This design was run with modified .lib files in place of the original ASAP7 PDK's. Gate delays, capacitances and power were changed (see the excerpt below), so these are not the results of the original ASAP7. The PDK's .lef, .gds and wire RC files are unchanged.

--- config.mk ---
export PLATFORM = asap7
export DESIGN_NAME = mem_access_sequencer
export DESIGN_NICKNAME = d
export VERILOG_FILES = /design/src/rtl/mem_access_sequencer.sv
export SDC_FILE = /design/constraint.sdc
export NUM_CORES = 1
export LEC_CHECK = 0
export BC_NLDM_LIB_FILES = /design/modified/asap7sc7p5t_AO_RVT_FF_nldm_211120.lib /design/modified/asap7sc7p5t_INVBUF_RVT_FF_nldm_220122.lib /design/modified/asap7sc7p5t_OA_RVT_FF_nldm_211120.lib /design/modified/asap7sc7p5t_SIMPLE_RVT_FF_nldm_211120.lib /design/modified/asap7sc7p5t_SEQ_RVT_FF_nldm_220123.lib
export BUFFER_PORTS_ARGS = -buffer_cell BUFx2_ASAP7_75t_R
export CAP_MARGIN = 5
export CORE_AREA = 1 1 17.7 17.9
export CORNER = BC
export DETAILED_ROUTE_END_ITERATION = 8
export DIE_AREA = 0 0 18.7 18.9
export MAX_ROUTING_LAYER = M5
export SYNTH_ARGS = -nofsm -noshare
export SYNTH_HDL_FRONTEND = slang
export SYNTH_SLANG_ARGS = --single-unit
export TNS_END_PERCENT = 5
--- constraint.sdc ---
# times in ps, capacitances in fF
create_clock -name clk -period 290 [get_ports clk]
set_clock_uncertainty 5 [all_clocks]
set_input_delay 43.5 -clock clk [delete_from_list [all_inputs] [get_ports clk]]
set_output_delay 43.5 -clock clk [all_outputs]
set_load 2 [all_outputs]
--- src/rtl/mem_access_sequencer.sv ---
// Multicycle load/store sequencer between the MEM stage and a single-port word memory.
// Optional mem_ack timeout abort is built when MEMSEQ_TIMEOUT_EN is defined.
module mem_access_sequencer #(
    parameter int DATA_WIDTH = 32,
    parameter int ADDR_WIDTH = 32,
    parameter int TIMEOUT    = 16
) (
    input  logic                  clk,
    input  logic                  rst_n,
    input  logic                  req_valid,
    output logic                  req_ready,
    input  logic                  req_write,
    input  logic [2:0]            req_funct3,
    input  logic [ADDR_WIDTH-1:0] req_addr,
    input  logic [DATA_WIDTH-1:0] req_wdata,
    output logic                  resp_valid,
    output logic [DATA_WIDTH-1:0] resp_rdata,
    output logic                  resp_misaligned,
    output logic                  resp_error,
    output logic                  mem_en,
    output logic                  mem_we,
    output logic [ADDR_WIDTH-1:0] mem_addr,
    output logic [DATA_WIDTH-1:0] mem_wdata,
    input  logic [DATA_WIDTH-1:0] mem_rdata,
    input  logic                  mem_ack,
    output logic                  busy
);

    // state    | meaning
    // ST_IDLE  | ready for a request
    // ST_READ  | word read in flight (load, or first half of sub-word store)
    // ST_WRITE | full merged word write in flight
    // ST_RESP  | one-cycle response pulse
    typedef enum logic [1:0] {
        ST_IDLE  = 2'd0,
        ST_READ  = 2'd1,
        ST_WRITE = 2'd2,
        ST_RESP  = 2'd3
    } state_t;

    localparam logic [2:0] F3_B  = 3'b000;
    localparam logic [2:0] F3_H  = 3'b001;
    localparam logic [2:0] F3_W  = 3'b010;
    localparam logic [2:0] F3_BU = 3'b100;
    localparam logic [2:0] F3_HU = 3'b101;

    function automatic logic is_misaligned(input logic wr, input logic [2:0] f3,
                                           input logic [1:0] a);
        logic m;
        case (f3)
            F3_B:    m = 1'b0;
            F3_H:    m = a[0];
            F3_W:    m = (a != 2'b00);
            F3_BU:   m = wr;
            F3_HU:   m = wr | a[0];
            default: m = 1'b1;
        endcase
        return m;
    endfunction

    function automatic logic [31:0] extract(input logic [31:0] word, input logic [2:0] f3,
                                            input logic [1:0] a);
        logic [31:0] shifted;
        logic [7:0]  b;
        logic [15:0] h;
        logic [31:0] r;
        shifted = word >> {a, 3'b000};
        b       = shifted[7:0];
        h       = a[1] ? word[31:16] : word[15:0];
        case (f3)
            F3_B:    r = {{24{b[7]}}, b};
            F3_BU:   r = {24'h000000, b};
            F3_H:    r = {{16{h[15]}}, h};
            F3_HU:   r = {16'h0000, h};
            default: r = word;
        endcase
        return r;
    endfunction

    function automatic logic [31:0] merge(input logic [31:0] word, input logic [2:0] f3,
                                          input logic [1:0] a, input logic [15:0] wd);
        logic [31:0] mask;
        logic [31:0] r;
        mask = 32'h0000_00FF << {a, 3'b000};
        case (f3)
            F3_B:    r = (word & ~mask) | ({24'h000000, wd[7:0]} << {a, 3'b000});
            F3_H:    r = a[1] ? {wd, word[15:0]} : {word[31:16], wd};
            default: r = word;
        endcase
        return r;
    endfunction

    state_t                state_q, state_d;
    logic                  write_q, write_d;
    logic [2:0]            funct3_q, funct3_d;
    logic [1:0]            addr_lo_q, addr_lo_d;
    logic [15:0]           wdata_lo_q, wdata_lo_d;
    logic                  req_ready_q, req_ready_d;
    logic                  busy_q, busy_d;
    logic                  mem_en_q, mem_en_d;
    logic                  mem_we_q, mem_we_d;
    logic [ADDR_WIDTH-1:0] mem_addr_q, mem_addr_d;
    logic [DATA_WIDTH-1:0] mem_wdata_q, mem_wdata_d;
    logic                  resp_valid_q, resp_valid_d;
    logic [DATA_WIDTH-1:0] resp_rdata_q, resp_rdata_d;
    logic                  resp_mis_q, resp_mis_d;

`ifdef MEMSEQ_TIMEOUT_EN
    localparam int CNT_W = (TIMEOUT > 1) ? $clog2(TIMEOUT) : 1;
    logic [CNT_W-1:0] cnt_q, cnt_d;
    logic             resp_err_q, resp_err_d;
    logic             timeout_hit;
    assign timeout_hit = (cnt_q == CNT_W'(TIMEOUT - 1));
`endif

    always_comb begin
        state_d      = state_q;
        write_d      = write_q;
        funct3_d     = funct3_q;
        addr_lo_d    = addr_lo_q;
        wdata_lo_d   = wdata_lo_q;
        req_ready_d  = req_ready_q;
        busy_d       = busy_q;
        mem_en_d     = mem_en_q;
        mem_we_d     = mem_we_q;
        mem_addr_d   = mem_addr_q;
        mem_wdata_d  = mem_wdata_q;
        resp_valid_d = 1'b0;
        resp_rdata_d = resp_rdata_q;
        resp_mis_d   = resp_mis_q;
`ifdef MEMSEQ_TIMEOUT_EN
        resp_err_d   = resp_err_q;
`endif
        case (state_q)
            ST_IDLE: begin
                if (req_valid) begin
                    write_d     = req_write;
                    funct3_d    = req_funct3;
                    addr_lo_d   = req_addr[1:0];
                    wdata_lo_d  = req_wdata[15:0];
                    req_ready_d = 1'b0;
                    busy_d      = 1'b1;
                    if (is_misaligned(req_write, req_funct3, req_addr[1:0])) begin
                        state_d      = ST_RESP;
                        resp_valid_d = 1'b1;
                        resp_mis_d   = 1'b1;
                        resp_rdata_d = '0;
                    end else begin
                        mem_en_d   = 1'b1;
                        mem_addr_d = {req_addr[ADDR_WIDTH-1:2], 2'b00};
                        if (req_write && req_funct3 == F3_W) begin
                            state_d     = ST_WRITE;
                            mem_we_d    = 1'b1;
                            mem_wdata_d = req_wdata;
                        end else begin
                            state_d  = ST_READ;
                            mem_we_d = 1'b0;
                        end
                    end
                end
            end
            ST_READ: begin
                if (mem_ack) begin
                    if (write_q) begin
                        state_d     = ST_WRITE;
                        mem_we_d    = 1'b1;
                        mem_wdata_d = merge(mem_rdata, funct3_q, addr_lo_q, wdata_lo_q);
                    end else begin
                        state_d      = ST_RESP;
                        mem_en_d     = 1'b0;
                        resp_valid_d = 1'b1;
                        resp_rdata_d = extract(mem_rdata, funct3_q, addr_lo_q);
                    end
                end
`ifdef MEMSEQ_TIMEOUT_EN
                else if (timeout_hit) begin
                    state_d      = ST_RESP;
                    mem_en_d     = 1'b0;
                    resp_valid_d = 1'b1;
                    resp_rdata_d = '0;
                    resp_err_d   = 1'b1;
                end
`endif
            end
            ST_WRITE: begin
                if (mem_ack) begin
                    state_d      = ST_RESP;
                    mem_en_d     = 1'b0;
                    mem_we_d     = 1'b0;
                    resp_valid_d = 1'b1;
                    resp_rdata_d = '0;
                end
`ifdef MEMSEQ_TIMEOUT_EN
                else if (timeout_hit) begin
                    state_d      = ST_RESP;
                    mem_en_d     = 1'b0;
                    mem_we_d     = 1'b0;
                    resp_valid_d = 1'b1;
                    resp_rdata_d = '0;
                    resp_err_d   = 1'b1;
                end
`endif
            end
            default: begin
                state_d      = ST_IDLE;
                req_ready_d  = 1'b1;
                busy_d       = 1'b0;
                resp_rdata_d = '0;
                resp_mis_d   = 1'b0;
`ifdef MEMSEQ_TIMEOUT_EN
                resp_err_d   = 1'b0;
`endif
            end
        endcase
`ifdef MEMSEQ_TIMEOUT_EN
        // Staying in READ/WRITE means no ack this cycle; any transition restarts the count.
        if ((state_q == ST_READ || state_q == ST_WRITE) && state_d == state_q)
            cnt_d = cnt_q + 1'b1;
        else
            cnt_d = '0;
`endif
    end

    always_ff @(posedge clk or negedge rst_n) begin
        if (!rst_n) begin
            state_q      <= ST_IDLE;
            write_q      <= 1'b0;
            funct3_q     <= 3'b000;
            addr_lo_q    <= 2'b00;
            wdata_lo_q   <= '0;
            req_ready_q  <= 1'b1;
            busy_q       <= 1'b0;
            mem_en_q     <= 1'b0;
            mem_we_q     <= 1'b0;
            mem_addr_q   <= '0;
            mem_wdata_q  <= '0;
            resp_valid_q <= 1'b0;
            resp_rdata_q <= '0;
            resp_mis_q   <= 1'b0;
`ifdef MEMSEQ_TIMEOUT_EN
            resp_err_q   <= 1'b0;
            cnt_q        <= '0;
`endif
        end else begin
            state_q      <= state_d;
            write_q      <= write_d;
            funct3_q     <= funct3_d;
            addr_lo_q    <= addr_lo_d;
            wdata_lo_q   <= wdata_lo_d;
            req_ready_q  <= req_ready_d;
            busy_q       <= busy_d;
            mem_en_q     <= mem_en_d;
            mem_we_q     <= mem_we_d;
            mem_addr_q   <= mem_addr_d;
            mem_wdata_q  <= mem_wdata_d;
            resp_valid_q <= resp_valid_d;
            resp_rdata_q <= resp_rdata_d;
            resp_mis_q   <= resp_mis_d;
`ifdef MEMSEQ_TIMEOUT_EN
            resp_err_q   <= resp_err_d;
            cnt_q        <= cnt_d;
`endif
        end
    end

    assign req_ready       = req_ready_q;
    assign busy            = busy_q;
    assign mem_en          = mem_en_q;
    assign mem_we          = mem_we_q;
    assign mem_addr        = mem_addr_q;
    assign mem_wdata       = mem_wdata_q;
    assign resp_valid      = resp_valid_q;
    assign resp_rdata      = resp_rdata_q;
    assign resp_misaligned = resp_mis_q;
`ifdef MEMSEQ_TIMEOUT_EN
    assign resp_error      = resp_err_q;
`else
    assign resp_error      = 1'b0;
`endif

endmodule

--- asap7_excerpts/config.mk ---
# From asap7/config.mk (excerpt)
# A value set with ?= is a default, which the design's own settings replace.
export DONT_USE_CELLS          = *x1p*_ASAP7* *xp*_ASAP7*
export DONT_USE_CELLS          += SDF* ICG*
export MIN_ROUTING_LAYER       ?= M2
export MIN_CLK_ROUTING_LAYER   ?= M4
export MAX_ROUTING_LAYER       ?= M7
--- asap7_excerpts/tech.lef ---
# From asap7/lef/asap7_tech_1x_201209.lef (excerpt)
LAYER M2
  TYPE ROUTING ;
  DIRECTION HORIZONTAL ;
  WIDTH 0.018 ;
  PITCH 0.045 0.036 ;
END M2
LAYER M3
  TYPE ROUTING ;
  DIRECTION VERTICAL ;
  PITCH 0.036 ;
  WIDTH 0.018 ;
END M3
LAYER M4
  TYPE ROUTING ;
  DIRECTION HORIZONTAL ;
  PITCH 0.048 ;
  WIDTH 0.024 ;
END M4
LAYER M5
  TYPE ROUTING ;
  DIRECTION VERTICAL ;
  PITCH 0.048 ;
  WIDTH 0.024 ;
END M5
LAYER M6
  TYPE ROUTING ;
  DIRECTION HORIZONTAL ;
  PITCH 0.064 ;
  WIDTH 0.032 ;
END M6
LAYER M7
  TYPE ROUTING ;
  DIRECTION VERTICAL ;
  PITCH 0.064 ;
  WIDTH 0.032 ;
  TYPE ROUTING ;
  DIRECTION VERTICAL ;
END M7
# From asap7/lef/asap7sc7p5t_28_R_1x_220121a.lef (excerpt)
SITE asap7sc7p5t
  CLASS CORE ;
  SIZE 0.054 BY 0.270 ;
END asap7sc7p5t
--- asap7_excerpts/setRC.tcl ---
# From asap7/setRC.tcl (excerpt)
# kohm/um and fF/um, for estimates until the routed wires are extracted.
set_layer_rc -layer M2 -resistance 4.62311E-02 -capacitance 1.84542E-01
set_layer_rc -layer M3 -resistance 3.63251E-02 -capacitance 1.53955E-01
set_layer_rc -layer M4 -resistance 2.03083E-02 -capacitance 1.89434E-01
set_layer_rc -layer M5 -resistance 1.93005E-02 -capacitance 1.71593E-01
set_layer_rc -layer M6 -resistance 1.18619E-02 -capacitance 1.76146E-01
set_layer_rc -layer M7 -resistance 1.25311E-02 -capacitance 1.47030E-01
set_wire_rc -signal -resistance 3.23151E-02 -capacitance 1.73323E-01
set_wire_rc -clock -resistance 5.13971E-02 -capacitance 1.44549E-01
--- asap7_excerpts/modified/cells.lib ---
/* modified .lib: these are not the original PDK's values */
/* An excerpt, not the whole library; the values are the modified ones that the flow read. It holds,
   for a selection of cell families, the type with the most instances after synthesis. Some cells of
   the worst setup path after layout are included. Delay tables are given for some arcs of that
   path, cut to the rows and columns near its slews and loads. Further tables are examples, with
   their first few index points only. Units and nominal conditions, the same in each file, are given
   once. Everything else is left out. */
/* /design/modified/asap7sc7p5t_AO_RVT_FF_nldm_211120.lib (modified) */
library (asap7sc7p5t_AO_RVT_FF_nldm_211120) {
  delay_model : table_lookup;
  capacitive_load_unit (1,ff);
  leakage_power_unit : "1pW";
  time_unit : "1ps";
  voltage_unit : "1V";
  nom_voltage : 0.77;
  lu_table_template (delay_template_7x7_x1) {
    variable_1 : input_net_transition;
    variable_2 : total_output_net_capacitance;
  }
  power_lut_template (power_template_7x7_x1) {
    variable_1 : input_transition_time;
    variable_2 : total_output_net_capacitance;
  }
  cell (AO21x1_ASAP7_75t_R) {
    area : 0.08748;
    leakage_power () {
      value : 118.922;
    }
    pin (Y) {
      direction : output;
      function : "(A1 * A2) + (B)";
      max_capacitance : 46.08;
      timing () {
        related_pin : "A2";
        timing_sense : positive_unate;
        timing_type : combinational;
        cell_rise (delay_template_7x7_x1) {
          index_1 ("40, 80");
          index_2 ("0.72, 1.44");
          values ( \
            "15.1006, 16.9713", \
            "18.0564, 19.9616" \
          );
        }
      }
      internal_power () {
        related_pin : "B";
        when : "(!A1 * !A2)";
        rise_power (power_template_7x7_x1) {
          index_1 ("5, 10, 20");
          index_2 ("0.72, 1.44, 2.88");
          values ( \
            "0.130791, 0.136944, 0.14228", \
            "0.124511, 0.129574, 0.135097", \
            "0.120834, 0.125424, 0.131256" \
          );
        }
      }
    }
    pin (A1) {
      direction : input;
      capacitance : 0.527007;
    }
    pin (A2) {
      direction : input;
      capacitance : 0.539047;
    }
    pin (B) {
      direction : input;
      capacitance : 0.539294;
    }
  }
}
/* /design/modified/asap7sc7p5t_INVBUF_RVT_FF_nldm_220122.lib (modified) */
library (asap7sc7p5t_INVBUF_RVT_FF_nldm_211120) {
  lu_table_template (delay_template_7x7_x1) {
    variable_1 : input_net_transition;
    variable_2 : total_output_net_capacitance;
  }
  cell (BUFx2_ASAP7_75t_R) {
    area : 0.0729;
    leakage_power () {
      value : 126.989;
    }
    pin (Y) {
      direction : output;
      function : "A";
      max_capacitance : 92.16;
      timing () {
        related_pin : "A";
        timing_sense : positive_unate;
        timing_type : combinational;
        cell_rise (delay_template_7x7_x1) {
          index_1 ("5, 10, 20");
          index_2 ("1.44, 2.88");
          values ( \
            "11.8064, 13.9341", \
            "13.225, 15.3473", \
            "15.7391, 17.8482" \
          );
        }
      }
    }
    pin (A) {
      direction : input;
      capacitance : 0.455863;
    }
  }
  cell (INVx1_ASAP7_75t_R) {
    area : 0.04374;
    leakage_power () {
      value : 65.8847;
    }
    pin (Y) {
      direction : output;
      function : "!A";
      max_capacitance : 46.08;
    }
    pin (A) {
      direction : input;
      capacitance : 0.629019;
    }
  }
  cell (INVx3_ASAP7_75t_R) {
    area : 0.0729;
    pin (Y) {
      direction : output;
      function : "!A";
      max_capacitance : 92.16;
      timing () {
        related_pin : "A";
        timing_sense : negative_unate;
        timing_type : combinational;
        cell_rise (delay_template_7x7_x1) {
          index_1 ("40, 80");
          index_2 ("11.52, 23.04");
          values ( \
            "21.7222, 31.4926", \
            "28.9835, 42.041" \
          );
        }
      }
    }
    pin (A) {
      direction : input;
      capacitance : 1.80269;
    }
  }
}
/* /design/modified/asap7sc7p5t_OA_RVT_FF_nldm_211120.lib (modified) */
library (asap7sc7p5t_OA_RVT_FF_nldm_211120) {
  lu_table_template (delay_template_7x7_x1) {
    variable_1 : input_net_transition;
    variable_2 : total_output_net_capacitance;
  }
  power_lut_template (power_template_7x7_x1) {
    variable_1 : input_transition_time;
    variable_2 : total_output_net_capacitance;
  }
  cell (OA21x2_ASAP7_75t_R) {
    area : 0.10206;
    leakage_power () {
      value : 138.52;
    }
    pin (Y) {
      direction : output;
      function : "(A1 * B) + (A2 * B)";
      max_capacitance : 92.16;
      timing () {
        related_pin : "A1";
        timing_sense : positive_unate;
        timing_type : combinational;
        cell_rise (delay_template_7x7_x1) {
          index_1 ("5, 10, 20");
          index_2 ("1.44, 2.88");
          values ( \
            "11.3617, 13.2", \
            "12.4233, 14.262", \
            "14.4588, 16.2786" \
          );
        }
      }
      internal_power () {
        related_pin : "B";
        when : "(!A1 * A2)";
        rise_power (power_template_7x7_x1) {
          index_1 ("5, 10, 20");
          index_2 ("1.44, 2.88, 5.76");
          values ( \
            "0.148137, 0.154992, 0.162632", \
            "0.144112, 0.150512, 0.158558", \
            "0.140867, 0.145447, 0.148268" \
          );
        }
      }
    }
    pin (A1) {
      direction : input;
      capacitance : 0.531787;
    }
    pin (A2) {
      direction : input;
      capacitance : 0.557701;
    }
    pin (B) {
      direction : input;
      capacitance : 0.547236;
    }
  }
}
/* /design/modified/asap7sc7p5t_SIMPLE_RVT_FF_nldm_211120.lib (modified) */
library (asap7sc7p5t_SIMPLE_RVT_FF_nldm_250407) {
  lu_table_template (delay_template_7x7) {
    variable_1 : input_net_transition;
    variable_2 : total_output_net_capacitance;
  }
  cell (AND3x1_ASAP7_75t_R) {
    area : 0.08748;
    cell_leakage_power : 73.5098;
    leakage_power () {
      value : 73.5098;
    }
    pin (Y) {
      direction : output;
      function : "(A * B * C)";
      max_capacitance : 46.08;
    }
    pin (A) {
      direction : input;
      capacitance : 0.483458;
    }
    pin (B) {
      direction : input;
      capacitance : 0.453211;
    }
    pin (C) {
      direction : input;
      capacitance : 0.477609;
    }
  }
  cell (AND3x2_ASAP7_75t_R) {
    area : 0.10206;
    pin (Y) {
      direction : output;
      function : "(A * B * C)";
      max_capacitance : 92.16;
      timing () {
        related_pin : "A";
        timing_sense : positive_unate;
        timing_type : combinational;
        cell_rise (delay_template_7x7) {
          index_1 ("20, 40");
          index_2 ("1.44, 2.88, 5.76, 11.52");
          values ( \
            "16.7052, 18.7432, 22.1367, 28.0398", \
            "19.804, 21.8791, 25.3403, 31.2901" \
          );
        }
      }
    }
    pin (A) {
      direction : input;
      capacitance : 0.484053;
    }
    pin (B) {
      direction : input;
      capacitance : 0.453128;
    }
    pin (C) {
      direction : input;
      capacitance : 0.477683;
    }
  }
  cell (NAND2x1_ASAP7_75t_R) {
    area : 0.08748;
    cell_leakage_power : 84.7064;
    leakage_power () {
      value : 84.7064;
    }
    pin (Y) {
      direction : output;
      function : "(!A) + (!B)";
      max_capacitance : 46.08;
      timing () {
        related_pin : "A";
        timing_sense : negative_unate;
        timing_type : combinational;
        cell_rise (delay_template_7x7) {
          index_1 ("5, 10");
          index_2 ("0.72, 1.44");
          values ( \
            "5.11826, 6.43975", \
            "6.20003, 7.52941" \
          );
        }
      }
    }
    pin (A) {
      direction : input;
      capacitance : 1.1653;
    }
    pin (B) {
      direction : input;
      capacitance : 1.16699;
    }
  }
  cell (NOR2x1_ASAP7_75t_R) {
    area : 0.08748;
    cell_leakage_power : 57.7999;
    leakage_power () {
      value : 57.7999;
    }
    pin (Y) {
      direction : output;
      function : "(!A * !B)";
      max_capacitance : 46.08;
      timing () {
        related_pin : "A";
        timing_sense : negative_unate;
        timing_type : combinational;
        cell_rise (delay_template_7x7) {
          index_1 ("5, 10, 20");
          index_2 ("0.72, 1.44, 2.88");
          values ( \
            "4.73646, 6.05516, 8.63438", \
            "5.58723, 6.94802, 9.54015", \
            "6.68329, 8.30574, 11.186" \
          );
        }
      }
    }
    pin (A) {
      direction : input;
      capacitance : 0.926024;
    }
    pin (B) {
      direction : input;
      capacitance : 0.938561;
    }
  }
  cell (OR3x1_ASAP7_75t_R) {
    area : 0.08748;
    cell_leakage_power : 147.07;
    leakage_power () {
      value : 147.07;
    }
    pin (Y) {
      direction : output;
      function : "(A) + (B) + (C)";
      max_capacitance : 46.08;
      timing () {
        related_pin : "A";
        timing_sense : positive_unate;
        timing_type : combinational;
        cell_rise (delay_template_7x7) {
          index_1 ("5, 10");
          index_2 ("0.72, 1.44, 2.88");
          values ( \
            "9.18669, 11.1008, 14.6885", \
            "10.4808, 12.3974, 15.992" \
          );
        }
      }
    }
    pin (A) {
      direction : input;
      capacitance : 0.503345;
    }
    pin (B) {
      direction : input;
      capacitance : 0.472154;
    }
    pin (C) {
      direction : input;
      capacitance : 0.497626;
    }
  }
  cell (TIEHIx1_ASAP7_75t_R) {
    area : 0.04374;
    cell_leakage_power : 1.36646;
    leakage_power () {
      value : 1.36646;
    }
    pin (H) {
      direction : output;
      function : "1";
    }
  }
}
/* /design/modified/asap7sc7p5t_SEQ_RVT_FF_nldm_220123.lib (modified) */
library (asap7sc7p5t_SEQ_RVT_FF_nldm_220123) {
  lu_table_template (delay_template_7x7) {
    variable_1 : input_net_transition;
    variable_2 : total_output_net_capacitance;
  }
  power_lut_template (passive_power_template_7x1) {
    variable_1 : input_transition_time;
  }
  cell (DFFASRHQNx1_ASAP7_75t_R) {
    area : 0.37908;
    leakage_power () {
      value : 242.152;
    }
    pin (QN) {
      direction : output;
      function : "IQN";
      max_capacitance : 46.08;
      timing () {
        related_pin : "CLK";
        timing_sense : non_unate;
        timing_type : rising_edge;
        cell_fall (delay_template_7x7) {
          index_1 ("5, 10");
          index_2 ("5.76, 11.52, 23.04, 46.08");
          values ( \
            "34.9617, 44.5939, 61.7882, 95.0169", \
            "35.9134, 45.5453, 62.7248, 95.9413" \
          );
        }
      }
    }
    pin (CLK) {
      direction : input;
      capacitance : 0.518247;
      internal_power () {
        when : "(!D * !RESETN * !SETN * !QN)";
        rise_power (passive_power_template_7x1) {
          index_1 ("5, 10");
          values ( \
            "0.337845, 0.332957" \
          );
        }
      }
    }
    pin (D) {
      direction : input;
      capacitance : 0.642132;
    }
    pin (RESETN) {
      direction : input;
      capacitance : 0.826996;
    }
    pin (SETN) {
      direction : input;
      capacitance : 1.19939;
    }
    ff (IQN,IQNN) {
      clear : "!SETN";
      clocked_on : "CLK";
      next_state : "!D";
      preset : "!RESETN";
    }
  }
}
# results with the modified .lib
# Word level (Yosys, flattened, before mapping)
# Index checks and enable logic that the tools add are counted.
# classes
eq_ne	17
shifts	3
mux	51
bitwise	6
reduce_logical	17
# op_table
op	n
32-bit two-way mux	11
32-bit case mux with 2 select lines	2
32-bit case mux with 4 select lines	1
32-bit case mux with 3 select lines	1
32-bit AND	1
32-bit inverter	1
32-bit bitwise OR	1
8-bit by 5-bit << shifter with 32-bit output	1
8-bit by 5-bit << shifter with 32-bit output (first input constant)	1
32-bit by 5-bit >> shifter with 8-bit output	1
1-bit two-way mux	22
6-bit AND reduction	3
16-bit two-way mux	1
2-bit != test (second input constant)	8
3-bit equality test (second input constant)	4
2-bit two-way mux	5
1-bit case mux with 3 select lines	3
3-bit AND reduction	3
3-bit by 1-bit equality test with 1-bit output (second input constant)	2
3-bit logical NOT	2
1-bit case mux with 2 select lines	3
2-bit case mux with 3 select lines	1
1-bit case mux with 5 select lines	1
5-bit AND reduction	1
other kinds (11)	14
# word_totals
regBits	124
in_bits	104
output_inout_bits	103

# Depth between registers and ports, before layout
# depth
ltp_word	8
depth_mapped	9

# Worst setup path before layout
# Ideal clock, no wire load.
# synth_timing
path_type	input-to-reg
from	input req_addr[1]
to	register mem_wdata_q[10] (netlist: mem_wdata[10])
arrival_time_ps	171.7
required_ps	276.0
setup_slack_ps	104.3
cell_stages	7
n_path_buf	2
path_cell_list	OR4x1 > OR5x1 > AO221x1 > BUFx6f > BUFx12f > NAND2x1 > OA21x2
# synth_between
elab_chain_len	6
# synth_lines
item	line_no	text
start: declaration	14	input logic [ADDR_WIDTH-1:0] req_addr,
2-bit nonzero test	53	F3_W: m = (a != 2'b00);
1-bit case mux with 5 select lines	50	case (f3)
1-bit two-way mux	136	if (req_valid) begin
1-bit two-way mux	134	case (state_q)
2-bit != test (no source line)	n/a	
6-bit AND reduction (no source line)	n/a	
end signal: assignment	255	mem_wdata_q <= mem_wdata_d;
end: declaration	103	logic [DATA_WIDTH-1:0] mem_wdata_q, mem_wdata_d;
# Every way passes these cells. The select of a mux whose other input is x is not followed.
# A chain may end at the register's enable or synchronous reset.

# Final worst setup path
# layout_timing
from	register addr_lo_q[0]
to	register resp_rdata_q[17] (netlist: resp_rdata[17])
# layout_between
elab_chain_len	5
# layout_lines
item	line_no	text
start: declaration	96	logic [1:0] addr_lo_q, addr_lo_d;
start signal: assignment	248	addr_lo_q <= addr_lo_d;
32-bit by 5-bit >> shifter with 8-bit output	67	shifted = word >> {a, 3'b000};
32-bit case mux with 4 select lines	70	case (f3)
32-bit two-way mux	164	if (write_q) begin
32-bit two-way mux	163	if (mem_ack) begin
32-bit case mux with 3 select lines	134	
end signal: assignment	257	resp_rdata_q <= resp_rdata_d;
end: declaration	105	logic [DATA_WIDTH-1:0] resp_rdata_q, resp_rdata_d;
# Every way passes these cells. The select of a mux whose other input is x is not followed.

# Use of the excerpt's cells after synthesis
# synth_cells_by_type
cell	n	area_um2
INVx1	131	5.730
DFFASRHQNx1	124	47.006
AO21x1	109	9.535
OA21x2	73	7.450
BUFx2	71	5.176
AND3x1	54	4.724
NAND2x1	43	3.762
NOR2x1	16	1.400
OR3x1	5	0.437
AND3x2	1	0.102
INVx3	1	0.073
TIEHIx1	1	0.044
other types (21)	200	23.911
total	829	109.350

# Worst setup path after layout, arc by arc
# Extracted parasitics: loads include the wires, and delays are computed at the effective capacitance, not at the whole load.
# layout_path_start
path_type	reg-to-reg
launch_clk_at_ps	51.9
# layout_arcs
cell	arc	edges	wire_delay_in_ps	in_slew_ps	load_cap_fF	cell_delay_ps	out_arrival_ps
DFFASRHQNx1	CLK -> QN	rise -> fall	0.0	9.9	14.91	48.3	100.2
INVx3	A -> Y	fall -> rise	1.6	56.7	12.83	25.5	127.2
AND3x2	A -> Y	rise -> rise	1.1	34.9	4.29	22.5	150.8
AO32x1	B2 -> Y	rise -> rise	0.2	14.6	6.55	28.8	179.8
AO32x1	B1 -> Y	rise -> rise	0.2	36.5	12.55	44.9	224.8
AO21x1	A2 -> Y	rise -> rise	5.5	70.0	0.86	17.7	248.0
# layout_capture
arrival_time_ps	248.1
required_ps	327.5
setup_slack_ps	79.4

# results with the modified .lib
==> flow_metrics.py <==
metrics = {
    "power_and_ir_drop": {
        "ir_drop_uv": 8070,
        "p_leak_nw": 90.9,
        "finalPower_mw": 3.75,
        "power_density_nw_per_um2": 27800,
    },
    "clock_network": {
        "clock-root-buffer": "BUFx4",
        "cts_made_buffers": 17,
        "clk_pin_slew_worst_paths_ps": 11,
        "cts_buffer_depth": 2,
        "cts_tree": "built",
        "clock-sinks": 124,
        "clk_latency_ps": 53,
        "cts_max_level": 4,
    },
    "sta": {
        "slew_violations": 0,
        "report.final.hold_viol_count": 0,
        "fmaxAchievable_ghz": 4.75,
        "rsz0062_at_grt": "false",
        "post-route-period-util": 0.726,
        "relSlewSlack": 0.463,
        "tns_ps": 0,
        "hold_ws_ps": 0.733,
        "min_period_ps": 211,
        "worst_pin_slew_ps": 172,
        "final-setup-viol-count": 0,
    },
    "floorplan": {
        "row_count": 62,
        "coreArea_um2": 278,
        "initial_core_util": 0.393,
        "die_w_um": 18.7,
        "die_y_um": 18.9,
        "ios": 207,
        "die_area_um2": 353,
    },
    "drt": {
        "drtPass1Iterations": 4,
        "drcViolationCount": 0,
        "post_drt_wl_per_cell_um": 2.53,
        "num_vias": 9297,
        "wirelength_mm": 3.17,
        "ant_nets": 0,
        "drtIter0Drc": 251,
        "viasPerCell": 7.43,
    },
    "synthesis": {
        "syn_avg_cell_area_um2": 0.132,
        "async_reset_ff_frac": 1.00,
        "synth-simple-area-share": 0.158,
        "synth-xor-area-share": 0,
        "synth_area_leaders": "DFFASRHQNx1 (43%), AO21x1 (8.7%), OA21x2 (6.8%)",
        "synthCells": 829,
        "ys_top_cells_by_count": "INVx1 (131), DFFASRHQNx1 (124), AO21x1 (109)",
        "syn_area_um2": 109,
        "synth_top_cell_area_share": 0.430,
        "synth_cell_type_count": 33,
        "yosysTopAreaCell": "DFFASRHQNx1",
        "synthAdderAreaFrac": 0,
        "yosysMostFrequentCell": "INVx1",
        "synth_comb_area_leader": "compound AO/OA/AOI/OAI gates",
        "seq_area_frac_synth": 0.430,
        "synth_compound_area_frac": 0.297,
        "yosys_warnings": 1,
        "ys_ff_latch": 124,
        "synth-main-ff-cell": "DFFASRHQNx1",
    },
    "setup_path": {
        "crit_fanout": 18,
        "startpoint_type": "register",
        "crit_buf_inv": 1,
        "timing.rr.start": "addr_lo_q[0]",
        "ff2ff_path_depth": 5,
        "path_cells": "INVx3, AND3x2, AO32x1, AO32x1, AO21x1",
        "slowest_delay_ps": 48,
        "cp_slowest_cell": "DFFASRHQNx1",
        "worst_setup_path_end_kind": "register",
        "reg2reg_setup_slack_ps": 79,
        "cp_data_arrival_time_ps": 248,
        "required_ps": 327,
        "critical_path_class": "register to register",
        "reg2reg_to": "resp_rdata[17]",
        "crit_path_frequent_cell": "AO32x1",
        "path_delay_family": "compound AO/OA/AOI/OAI gates",
    },
    "job": {
        "maxCapViolations": 0,
    },
    "place": {
        "port_buffers": 203,
        "place_congestion": 0.629,
        "hpwl_mm": 2.34,
    },
    "cells_and_area": {
        "areaGrowthSynthToFinish_pct": 23.3,
        "fin_util": 0.484,
        "antenna_cells": 0,
        "drive_gt1_frac": 0.361,
        "fillers": 1608,
        "fin_nets": 1220,
    },
    "global_route": {
        "overflow": 0,
        "grt_pass1_vias": 8214,
        "grtUsageTotal": 0.140,
        "grt_pass1_wl_mm": 4.69,
        "grt_max_degree": 53,
    },
    "run_status": {
        "status": "finished clean",
    },
    "worst_hold_path": {
        "hold_path.class": "input port to asynchronous set/reset pin",
    },
}
-- final cells by class --
| type | instances | area, µm² | area share |
|---|---|---|---|
| Clock buffer | 22 | 5.55 | 0.0412 |
| Clock inverter | 9 | 0.846 | 0.00627 |
| Inverter | 132 | 5.80 | 0.0430 |
| Multi-Input combinational cell | 490 | 49.8 | 0.369 |
| Sequential cell | 124 | 47.0 | 0.349 |
| Tap cell | 124 | 3.62 | 0.0268 |
| Tie cell | 127 | 5.55 | 0.0412 |
| Timing Repair Buffer | 224 | 16.7 | 0.123 |
-- worst reg2reg max path, delay by kind of cell, from the launching register on --
family,cells,stage delay (ps)
AO/OA/AOI/OAI,3,97
buffers and inverters,1,27
flip-flops,1,48
AND/OR/NAND/NOR,1,24
-- stage by stage --
stage / cell area, µm² / setup WS, ps / std cells
global placement: 128 / 50.1 / 1217
floorplan: 115 / 104 / 954
CTS: 135 / 82.6 / 1249
global route: 135 / 75.8 / 1252
finish: 135 / 79.4 / 1252
detailed placement: 128 / 48.8 / 1217
-- metal layers --
metal / track usage / part of all wire / routed length, µm / vias up
M1: - / - / - / 3312
M2: 0.259 / 0.38 / 1200 / 5124
M5: 0.0488 / 0.068 / 216 / 0
M4: 0.0227 / 0.090 / 286 / 172
M7: - / 0 / 0 / -
M3: 0.199 / 0.46 / 1470 / 689
M6: - / 0 / 0 / 0
-- timing repair --
| action | in CTS | in global routing |
|---|---|---|
| resized for setup | 0 | 0 |
| endpoints found under the hold margin | 1 | 3 |
| setup buffers | 0 | 0 |
| hold buffers | 1 | 3 |
| endpoints found under the setup margin | 0 | 0 |
-- worst max path at each step --
stage,start,to,slack [ps],cells past startpoint
detailed placement,req_funct3[2],mem_wdata[21],49,7
global placement,req_funct3[2],mem_wdata[15],50,7
floorplan,req_addr[1],mem_wdata[10],104,7
CTS,addr_lo_q[1],resp_rdata[17],83,6
global route,addr_lo_q[0],resp_rdata[18],76,5
finish,addr_lo_q[0],resp_rdata[17],79,5
-- flip-flops by register name (all words and copies together) (netlist names) --
register	count
mem_wdata	32
mem_en	1
resp_rdata	32
req_ready	1
busy	1
mem_we	1
wdata_lo_q	16
resp_valid	1
mem_addr	30
resp_misaligned	1
state_q	2
funct3_q	3
addr_lo_q	2
write_q	1
-- report_power, final --
part,total (mW),internal (mW),switching (mW)
Sequential,1.23,1.00,0.229
Combinational,1.76,0.784,0.976
Clock,0.753,0.451,0.302
-- logic make-up (layout without fill, tap and decap cells) --
group / after synthesis / in the layout
AO/OA/AOI/OAI: 298 / 298
buffers and inverters: 213 / 387
other: 2 / 127
AND/OR/NAND/NOR: 192 / 192
flip-flops: 124 / 124
-- cell usage in the layout (no fill, tap or decap), drive strengths merged, types with 2 or more instances in the layout --
cell	instances
AND4	11
AO21	109
OAI21	9
OAI22	7
NOR2	16
BUF	246
AND3	55
NAND2	43
AO32	34
NAND3	2
AO221	37
DFFASRHQN	124
OA22	12
TIELO	3
OA21	73
TIEHI	124
OR4	4
INV	141
AND2	50
AO222	6
OR3	5
AOI21	4
OR2	3
OA211	6
Power figures use the tool's default switching activity.
